<file path="config.mk">
export PLATFORM = ihp-sg13g2
export DESIGN_NAME = param_buffer
export DESIGN_NICKNAME = d
export VERILOG_FILES = /design/src/rtl/param_buffer.sv
export SDC_FILE = /design/constraint.sdc
export NUM_CORES = 1
export LEC_CHECK = 0
export BUFFER_PORTS_ARGS = -buffer_cell sg13g2_buf_2
export CAP_MARGIN = 10
export CORE_UTILIZATION = 40
export CTS_CLUSTER_DIAMETER = 200
export CTS_CLUSTER_SIZE = 7
export DETAILED_ROUTE_END_ITERATION = 6
export GPL_TIMING_DRIVEN = 0
export PLACE_DENSITY = 0.61
export SYNTH_ARGS = -nofsm -noshare
export SYNTH_HDL_FRONTEND = slang
export SYNTH_SLANG_ARGS = --single-unit
</file>
<file path="constraint.sdc">
create_clock -name clk -period 2 [get_ports clk]
set_input_delay 0.2 -clock clk [delete_from_list [all_inputs] [get_ports clk]]
set_output_delay 0.2 -clock clk [all_outputs]
set_load 0.03 [all_outputs]
</file>
<file path="src/rtl/param_buffer.sv">
// param_buffer: first-word-fall-through synchronous FIFO with a word count,
// almost-full/almost-empty thresholds and sticky overflow/underflow flags.
//
// Handshake: a write happens on a rising edge where data_in_valid=1 and
// data_in_ack=1 (ack = not full). A read happens on a rising edge where
// data_out_read=1 and data_out_valid=1 (valid = not empty). A write offered
// while full is dropped and sets overflow. A read issued while empty is
// ignored and sets underflow. Neither side may assume the other waits.
module param_buffer #(
  parameter int DATA_WIDTH   = 9,
  parameter int ADDR_WIDTH   = 3,
  parameter int AFULL_LEVEL  = 6,
  parameter int AEMPTY_LEVEL = 1
) (
  input  logic                  clk,
  input  logic                  rst,
  input  logic                  clear,
  input  logic [DATA_WIDTH-1:0] data_in,
  input  logic                  data_in_valid,
  output logic                  data_in_ack,
  output logic [DATA_WIDTH-1:0] data_out,
  output logic                  data_out_valid,
  input  logic                  data_out_read,
  output logic [ADDR_WIDTH:0]   count,
  output logic                  almost_full,
  output logic                  almost_empty,
  output logic                  overflow,
  output logic                  underflow
);

  localparam int DEPTH = 1 << ADDR_WIDTH;
  localparam int CW    = ADDR_WIDTH + 1;

  localparam logic [ADDR_WIDTH:0] FULL_CNT   = CW'(DEPTH);
  localparam logic [ADDR_WIDTH:0] AFULL_CNT  = CW'(AFULL_LEVEL);
  localparam logic [ADDR_WIDTH:0] AEMPTY_CNT = CW'(AEMPTY_LEVEL);

  logic [DATA_WIDTH-1:0] mem [DEPTH];
  logic [ADDR_WIDTH-1:0] wr_ptr;
  logic [ADDR_WIDTH-1:0] rd_ptr;
  logic                  full;
  logic                  empty;
  logic                  do_write;
  logic                  do_read;

  // Full/empty come from the count, so equal pointers are never ambiguous.
  always_comb begin
    full     = (count == FULL_CNT);
    empty    = (count == '0);
    do_write = data_in_valid & ~full & ~clear;
    do_read  = data_out_read & ~empty & ~clear;
  end

  // Status outputs are pure functions of the stored state.
  always_comb begin
    data_in_ack    = ~full;
    data_out_valid = ~empty;
    almost_full    = (count >= AFULL_CNT);
    almost_empty   = (count <= AEMPTY_CNT);
    data_out       = mem[rd_ptr];
  end

  // Storage array; contents need no reset since count gates visibility.
  always_ff @(posedge clk) begin
    if (do_write) mem[wr_ptr] <= data_in;
  end

  // Pointers and count; clear flushes ahead of any same-cycle transfer.
  always_ff @(posedge clk or negedge rst) begin
    if (!rst) begin
      wr_ptr <= '0;
      rd_ptr <= '0;
      count  <= '0;
    end else if (clear) begin
      wr_ptr <= '0;
      rd_ptr <= '0;
      count  <= '0;
    end else begin
      if (do_write) wr_ptr <= wr_ptr + ADDR_WIDTH'(1);
      if (do_read)  rd_ptr <= rd_ptr + ADDR_WIDTH'(1);
      if (do_write && !do_read)      count <= count + CW'(1);
      else if (do_read && !do_write) count <= count - CW'(1);
    end
  end

  // Sticky error flags, cleared only by clear or reset.
  always_ff @(posedge clk or negedge rst) begin
    if (!rst) begin
      overflow  <= 1'b0;
      underflow <= 1'b0;
    end else if (clear) begin
      overflow  <= 1'b0;
      underflow <= 1'b0;
    end else begin
      if (data_in_valid && full)  overflow  <= 1'b1;
      if (data_out_read && empty) underflow <= 1'b1;
    end
  end

endmodule

</file>
==> results of run 1 <==
layout make-up:
type                       count  area (um2)  share of cell area [%]
timing repair buffer          53       446.3                   5.104
clock inverter                12       65.32                  0.7469
tie                           72       522.5                   5.975
buffer                        20       283.0                   3.237
clock buffer                  17       391.9                   4.481
sequential                    84        4115                   47.05
multi-input combinational    172        2894                   33.09
inverter                       5       27.22                  0.3112
logic make-up after synthesis:
group           after synthesis  synth area share (%)
buf+inv                      25                 4.235
simple gates                 50                 6.142
xor+xnor                      6                 1.189
mux                         101                 29.94
flops                        84                 56.17
other cells                   1               0.09906
compound gates               15                 2.229
routing by layer:
layer / up-vias / routed length [um] / part of all wire [%] / global-route usage [%]
Metal5: - / 0 / 0 / 0
Metal4: 0 / 167 / 1.3 / 0
Metal3: 28 / 5676 / 44 / 10.02
Metal2: 1148 / 7035 / 55 / 16.23
Metal1: 1337 / - / - / -
worst register-to-register path: cells and delay by family, from the launching register on:
kind / cells / stage delay (ps)
flip-flops: 1 / 210
multiplexers: 1 / 240
AND/OR/NAND/NOR: 2 / 330
buffers and inverters: 4 / 620
AO/OA/AOI/OAI: 1 / 180
state kept, by name, indices dropped and copies added (netlist names):
name       count
wr_ptr         3
count          4
underflow      1
mem           72
rd_ptr         3
overflow       1
per-stage QoR:
step / setup slack [ps] / cell area (um2) / power [W] / hold WS [ps] / utilization [%]
after detailed placement: 298.9 / 8285 / 0.003848 / 278.1 / 46.43
after CTS: 15.74 / 8742 / 0.004926 / 76.88 / 48.99
final: 234.8 / 8745 / 0.004888 / 82.99 / 49.01
after floorplan: 849.6 / 7842 / 0.003562 / 281.3 / -
after global placement: 682.9 / 8132 / 0.003807 / 277.4 / 45.57
after global routing: 149.7 / 8745 / 0.005074 / 63.19 / 49.01
cell usage in the layout (no fill, tap or decap), drive strengths merged, types with 4 or more instances in the layout:
cell,Yosys,routed
inv,5,17
nand3,8,8
buf,20,90
dfrbpq,84,84
o21ai,6,6
nor2,11,11
mux4,18,18
nand2,7,7
nand2b,6,6
a21oi,6,6
nor2b,6,6
tiehi,1,72
xor2,4,4
mux2,83,83
worst min path at each step:
stage                             start        end  slack, ps
after floorplan           data_in_valid   count[1]        280
after CTS                 data_in_valid   count[1]         80
final                     data_in_valid   count[1]         80
after global routing      data_in_valid   count[1]         60
after detailed placement      underflow  underflow        280
after global placement        underflow  underflow        280
report_power, final:
part / internal [W] / switching, W
logic: 0.000621 / 0.000478
registers: 0.00262 / 0.0000919
clock network: 0.000621 / 0.000449
==> results.ini, run 1 <==
[cells_and_area]
drive_gt1_share_pct=15.63
n_fill_cell=993
nets=439
n_antenna_cell=0
layout.cells.non_filler=435
area_delta_synth_final_pct=19.37

[clocking]
htree_levels=4
cts_buffers=17
cts_resized=0
clk_latency_ps=340
path_clk_slew_ps=40
numClockSinks=84
cts_tree=built
clock_path_buffers=2
ctsHoldBuffers=0
cts_setup_buffers=0
cts_root_buffer=buf_4

[detailed_routing]
vias=2513
via_per_inst=5.777
drc=0
drt_iter0_drc=99
wl_per_cell_um=29.61
postRouteAntennaNets=0
wl_mm=12.88
drt_pre_antenna_iters=4

[job]
cap_violations=0

[placed_design]
dp_hpwl_mm=9.543
dpl.cell_count=406
port_buffers=32
gp_congestion=0.4551

[sta]
drv_fanout=1
fmax_mhz=566.5
fin_crit_sh_pct=88.26
finalMaxSlewViolations=0
finalSetupViolations=0
relSlewSlack_pct=85.78
hold_viol=0
setup_tns_ps=0
clock_skew_ps=7.495
worstMarginPinSlew_ps=356.6
rsz0062_at_grt=no
fin_crit_ps=1765

[worst_setup_path]
worstPathCellList=buf_1, buf_2, buf_2, mux4_1, mux2_1, buf_2
worstSetupEndpointType=output port
critPathRequiredTime_ps=1800
crit_family=buffers and inverters
reg2reg_slack_ps=300
cpMostUsedCell=buf_2
ff2ff_path_depth=8
crit_start=rd_ptr[0]
critPathBufInv=4
rr_endpoint=mem[2][7]
path_depth=6
worstSetupEndpoint=data_out[1]
crit_fanout=8
max_stage_delay_ps=300
crit_arrival_ps=1570
r2r_start=count[0]
cp_slowest_cell=mux4_1
worstSetupPathType=reg -> out
startpoint_type=register

[power_and_ir_drop]
leakagePower_nw=620.2
ir_drop_mv=4.076
power_density_mw_per_mm2=558.9

[logic_synthesis]
synthCells=282
netlist_area_mm2=0.007327
yosysMostFrequentCell=dfrbpq_1
synth_top_area_share_pct=56.17
synthTopCellsByArea=dfrbpq_1 56%, mux2_1 20%, mux4_1 9.4%
synth.yosys.seq_area_share_pct=56.17
yosys.area.top_type=dfrbpq_1
synthTopCellsByCount=84 x dfrbpq_1, 82 x mux2_1, 18 x mux4_1
ys_types=31
ys.warnings.count=1
synth.avg_cell_area_um2=25.98
ys_seq_elements=84
synth_flop_cell=dfrbpq_1

[floorplanning]
start_util_pct=41.06
tap-cell-count=0
rows=35
die_w_um=170.3
die_height_um=170.3
core_area_mm2=0.01784
dieArea_mm2=0.02901
num_io_pins=33

[grt]
overflow=0
grt_pass1_vias=2700
grt_pass1_wl_mm=19.71
antenna_found_initial=0
grt_use_total_pct=6.396
grt_start_max_net_pins=17

[worst_hold_path]
whs_path_depth=2
min_path_type=in -> reg

[run_status]
status=finished with violations
violations=fanout limit

Power figures use the tool's default switching activity.
==> run 2, diff against run 1 <==
CORE_MARGIN = 24   (was default)
clock period = 2.2 ns   (was 2 ns; I/O delays follow)
==> results.ini, run 2 (synthesis results as in run 1) <==
[run_status]
status=finished with violations
violations=fanout limit

[floorplanning]
start_util_pct=41.06  ; unchanged
die_height_um=183.3  ; +7.6%
num_io_pins=33  ; unchanged
dieArea_mm2=0.03361  ; +16%
die_w_um=183.3  ; +7.6%
rows=35  ; unchanged
tap-cell-count=0  ; unchanged
core_area_mm2=0.01784  ; unchanged

[worst_setup_path]
critPathRequiredTime_ps=1980  ; +180 ps
worstPathCellList=buf_1, buf_2, buf_1, mux4_1, mux2_1, buf_2
worstSetupPathType=reg -> out
critPathBufInv=4  ; unchanged
cp_slowest_cell=buf_1
ff2ff_path_depth=8  ; unchanged
crit_family=buffers and inverters
crit_fanout=8  ; unchanged
rr_endpoint=mem[0][4]
max_stage_delay_ps=410  ; +110 ps
worstSetupEndpointType=output port
r2r_start=count[0]
worstSetupEndpoint=data_out[3]
crit_start=rd_ptr[0]
crit_arrival_ps=1760  ; +190 ps
reg2reg_slack_ps=500  ; +200 ps
path_depth=6  ; unchanged
startpoint_type=register

[sta]
fin_crit_ps=1978
finalMaxSlewViolations=0  ; unchanged
drv_fanout=1  ; unchanged
fin_crit_sh_pct=89.91
whs_ps=107.4  ; +24.41 ps
clock_skew_ps=4.522  ; -2.973 ps
final.setup.worst_slack_ps=222.1  ; -12.74 ps
finalSetupViolations=0  ; unchanged
relSlewSlack_pct=80.80  ; -5.0 points
hold_viol=0  ; unchanged
worstMarginPinSlew_ps=481.4  ; +124.8 ps
rsz0062_at_grt=no
setup_tns_ps=0  ; unchanged
fmax_mhz=505.6

[worst_hold_path]
min_path_type=in -> reg

[clocking]
cts_root_buffer=buf_4
cts_buffers=17  ; unchanged
ctsHoldBuffers=0  ; unchanged
cts_resized=0  ; unchanged
clk_latency_ps=340  ; about the same
cts_setup_buffers=0  ; unchanged
clock_path_buffers=2  ; unchanged
htree_levels=4  ; unchanged
path_clk_slew_ps=40  ; about the same
numClockSinks=84  ; unchanged
cts_tree=built

[cells_and_area]
area_delta_synth_final_pct=19.32  ; about the same
drive_gt1_share_pct=15.17  ; -0.46 points
final_cell_mix=84 x dfrbpq_1, 82 x mux2_1, 72 x tiehi, 35 x buf_2, 29 x buf_1
n_antenna_cell=0  ; unchanged
top_regs=mem x72, count x4
nets=439  ; unchanged
final_common_cell=dfrbpq_1
regMostFlops=mem
layout.cells.non_filler=435  ; unchanged
largest_reg_flops=72  ; unchanged

[detailed_routing]
via_per_inst=5.745  ; -0.56%
wl_per_cell_um=30.84  ; +4.2%
drt_iter0_drc=93  ; -6.1%
postRouteAntennaNets=0  ; unchanged
wl_mm=13.42  ; +4.2%
route.layer.metal2.wl_mm=7.269  ; +3.3%
highest_layer=Metal4
dr_wl_metal3_mm=6.069  ; +6.9%
drc=0  ; unchanged
vias=2499  ; -0.56%
wl_metal4_um=77  ; -54%
drt_pre_antenna_iters=4  ; unchanged

[grt]
antenna_found_initial=0  ; unchanged
overflow=0  ; unchanged
grt_pass1_wl_mm=20.50  ; +4.0%
grt_start_max_net_pins=17  ; unchanged
grt_use_total_pct=5.668  ; -0.73 points
grt_pass1_vias=2705  ; +0.19%

[power_and_ir_drop]
ir_drop_mv=3.064  ; -25%
leakagePower_nw=620.5  ; about the same
power_density_mw_per_mm2=507.8  ; -9.1%

[placed_design]
dp_hpwl_mm=10.15  ; +6.4%
pre_cts_slack_ps=512.3  ; +213.4 ps
port_buffers=32  ; unchanged
gp_congestion=0.4768  ; +4.8%
dpl.cell_count=406  ; unchanged

[job]
cap_violations=0  ; unchanged

run 2: cell type report:
cell class	instances	area, um2
clock buffer	17	391.9
tie	72	522.5
multi-input combinational	172	2894
inverter	5	27.22
fill	990	9103
buffer	20	283.0
sequential	84	4115
clock inverter	12	65.32
timing repair buffer	53	442.7
run 2: through the flow:
step                      instance area, um2  utilization, %  power (W)
final                                   8742           48.99   0.004439
after global routing                    8742           48.99   0.004626
after CTS                               8742           48.99   0.004479
after detailed placement                8285           46.43   0.003502
after global placement                  8132           45.57   0.003465
after floorplan                         7842               -   0.003239
run 2: report_power, final:
part	total (W)	switching (W)	internal, W
Sequential	0.00247	0.0000842	0.00239
Combinational	0.000998	0.000433	0.000565
Clock	0.000971	0.000406	0.000565
Total	0.00444	0.000923	0.00352
run 2: per-layer routing:
layer,global-route usage (%),vias up
Metal1,-,1337
Metal2,14.22,1141
Metal3,9.018,21
Metal4,0.01338,0
Metal5,0,-
run 2: worst min path at each step:
stage                        from   endpoint  cells after the start
global route        data_in_valid   count[1]                      2
CTS                 data_in_valid   count[1]                      2
floorplan               wr_ptr[2]  wr_ptr[2]                      2
detailed placement       overflow   overflow                      2
finish              data_in_valid   count[1]                      2
global placement         overflow   overflow                      2
==> run 3, diff against run 2 <==
SKIP_CTS_REPAIR_TIMING = 1   (was default)
clock period = 1.9 ns   (was 2.2 ns; I/O delays follow)
==> results.ini, run 3 (synthesis results as in run 1) <==
[worst_hold_path]
min_path_type=in -> reg

[sta]
fin_crit_sh_pct=92.31
finalMaxSlewViolations=0  ; unchanged
drv_fanout=1  ; unchanged
rsz0062_at_grt=no
relSlewSlack_pct=86.70  ; +5.9 points
hold_viol=0  ; unchanged
worstMarginPinSlew_ps=333.6  ; -147.9 ps
finalSetupViolations=0  ; unchanged
setup_tns_ps=0  ; unchanged
fin_crit_ps=1754
clock_skew_ps=4.714  ; +0.1916 ps
fmax_mhz=570.1

[grt]
grt_start_max_net_pins=17  ; unchanged
grt_pass1_wl_mm=20.50  ; unchanged
overflow=0  ; unchanged
antenna_found_initial=0  ; unchanged
grt_pass1_vias=2705  ; unchanged
grt_use_total_pct=5.668  ; unchanged

[power_and_ir_drop]
ir_drop_mv=3.543  ; +16%
power_density_mw_per_mm2=587.4  ; +16%
total_power_w=0.005137  ; +16%
leakagePower_nw=620.2  ; about the same

[floorplanning]
die_w_um=183.3  ; unchanged
dieArea_mm2=0.03361  ; unchanged
core_area_mm2=0.01784  ; unchanged
rows=35  ; unchanged
start_util_pct=41.06  ; unchanged
tap-cell-count=0  ; unchanged
die_height_um=183.3  ; unchanged
num_io_pins=33  ; unchanged

[cells_and_area]
top_regs=mem x72, count x4
layout.cells.non_filler=435  ; unchanged
fin_area_mm2=0.008745  ; about the same
regArea_mm2=0.004115  ; unchanged
largest_reg_flops=72  ; unchanged
final_common_cell=dfrbpq_1
regMostFlops=mem
nets=439  ; unchanged
multiInputGateArea_mm2=0.002894  ; unchanged
n_fill_cell=990  ; unchanged
n_antenna_cell=0  ; unchanged
area_delta_synth_final_pct=19.37  ; about the same
final_cell_mix=84 x dfrbpq_1, 82 x mux2_1, 72 x tiehi, 37 x buf_2, 27 x buf_1
drive_gt1_share_pct=15.63  ; +0.46 points

[worst_setup_path]
crit_arrival_ps=1560  ; -200 ps
critPathRequiredTime_ps=1710  ; -270 ps
crit_fanout=8  ; unchanged
startpoint_type=register
worstSetupPathType=reg -> out
worstSetupEndpointType=output port

[clocking]
numClockSinks=84  ; unchanged
clk_latency_ps=340  ; about the same
path_clk_slew_ps=40  ; about the same
cts_buffers=17  ; unchanged
clock_path_buffers=2  ; unchanged
cts_root_buffer=buf_4
htree_levels=4  ; unchanged
cts_tree=built

[detailed_routing]
via_per_inst=5.736  ; -0.16%
wl_mm=13.40  ; -0.11%
drt_iter0_drc=93  ; unchanged
drc=0  ; unchanged
wl_per_cell_um=30.81  ; -0.11%
postRouteAntennaNets=0  ; unchanged
drt_pre_antenna_iters=4  ; unchanged
vias=2495  ; -0.16%

[placed_design]
gp_congestion=0.4768  ; unchanged
dp_hpwl_mm=10.15  ; unchanged
dpl.cell_count=406  ; unchanged
placed_area_mm2=0.008285  ; unchanged
port_buffers=32  ; unchanged

[run_status]
violations=fanout limit
status=finished with violations

[job]
cap_violations=0  ; unchanged

==> run 3: per-layer routing <==
metal   global-route usage [%]  vias to the layer above  wire [um]  share of wire, %
Metal1                       -                     1335          -                 -
Metal2                   14.22                     1137       7199                54
Metal3                   9.018                       23       6072                45
Metal4                 0.01338                        0        129              0.96
Metal5                       0                        -          0                 0
==> run 3: worst paths after layout <==
path / start / endpoint / slack [ps] / cells after the start
setup / recovery: rd_ptr[0] / data_out[3] / 150 / 6
hold / removal: data_in_valid / count[1] / 80 / 2
setup reg to reg: count[0] / mem[0][4] / 220 / 8
hold reg to reg: overflow / overflow / 290 / 2
max in group asynchronous: rst / overflow / 1570 / 2
min in group asynchronous: rst / rd_ptr[2] / 180 / 2
==> run 3: critical path, stage by stage (launching register included) <==
cell and delay, ps:
dfrbpq_1 170, buf_1 100, buf_2 150, buf_2 260
mux4_1 300, mux2_1 140, buf_2 120
==> run 3: layout make-up <==
class / count / share of cell area, %
Sequential cell: 84 / 47.05
Multi-Input combinational cell: 172 / 33.09
Tie cell: 72 / 5.975
Timing Repair Buffer: 53 / 5.104
Clock buffer: 17 / 4.481
Buffer: 20 / 3.237
Clock inverter: 12 / 0.7469
Inverter: 5 / 0.3112
==> run 3: report_power, final <==
group | internal, W | switching, W | total, W
Sequential | 0.00276 | 0.0000975 | 0.00286
Combinational | 0.000653 | 0.000500 | 0.00115
Clock | 0.000654 | 0.000469 | 0.00112
==> run 3: through the flow <==
step / utilization, % / setup slack [ps] / hold WS (ps)
global route: 49.01 / 52.88 / 68.64
floorplan: - / 749.6 / 271.3
CTS: 48.99 / -66.14 / 54.52
finish: 49.01 / 146.0 / 77.76
detailed placement: 46.43 / 212.3 / 281.7
global placement: 45.57 / 589.3 / 281.9
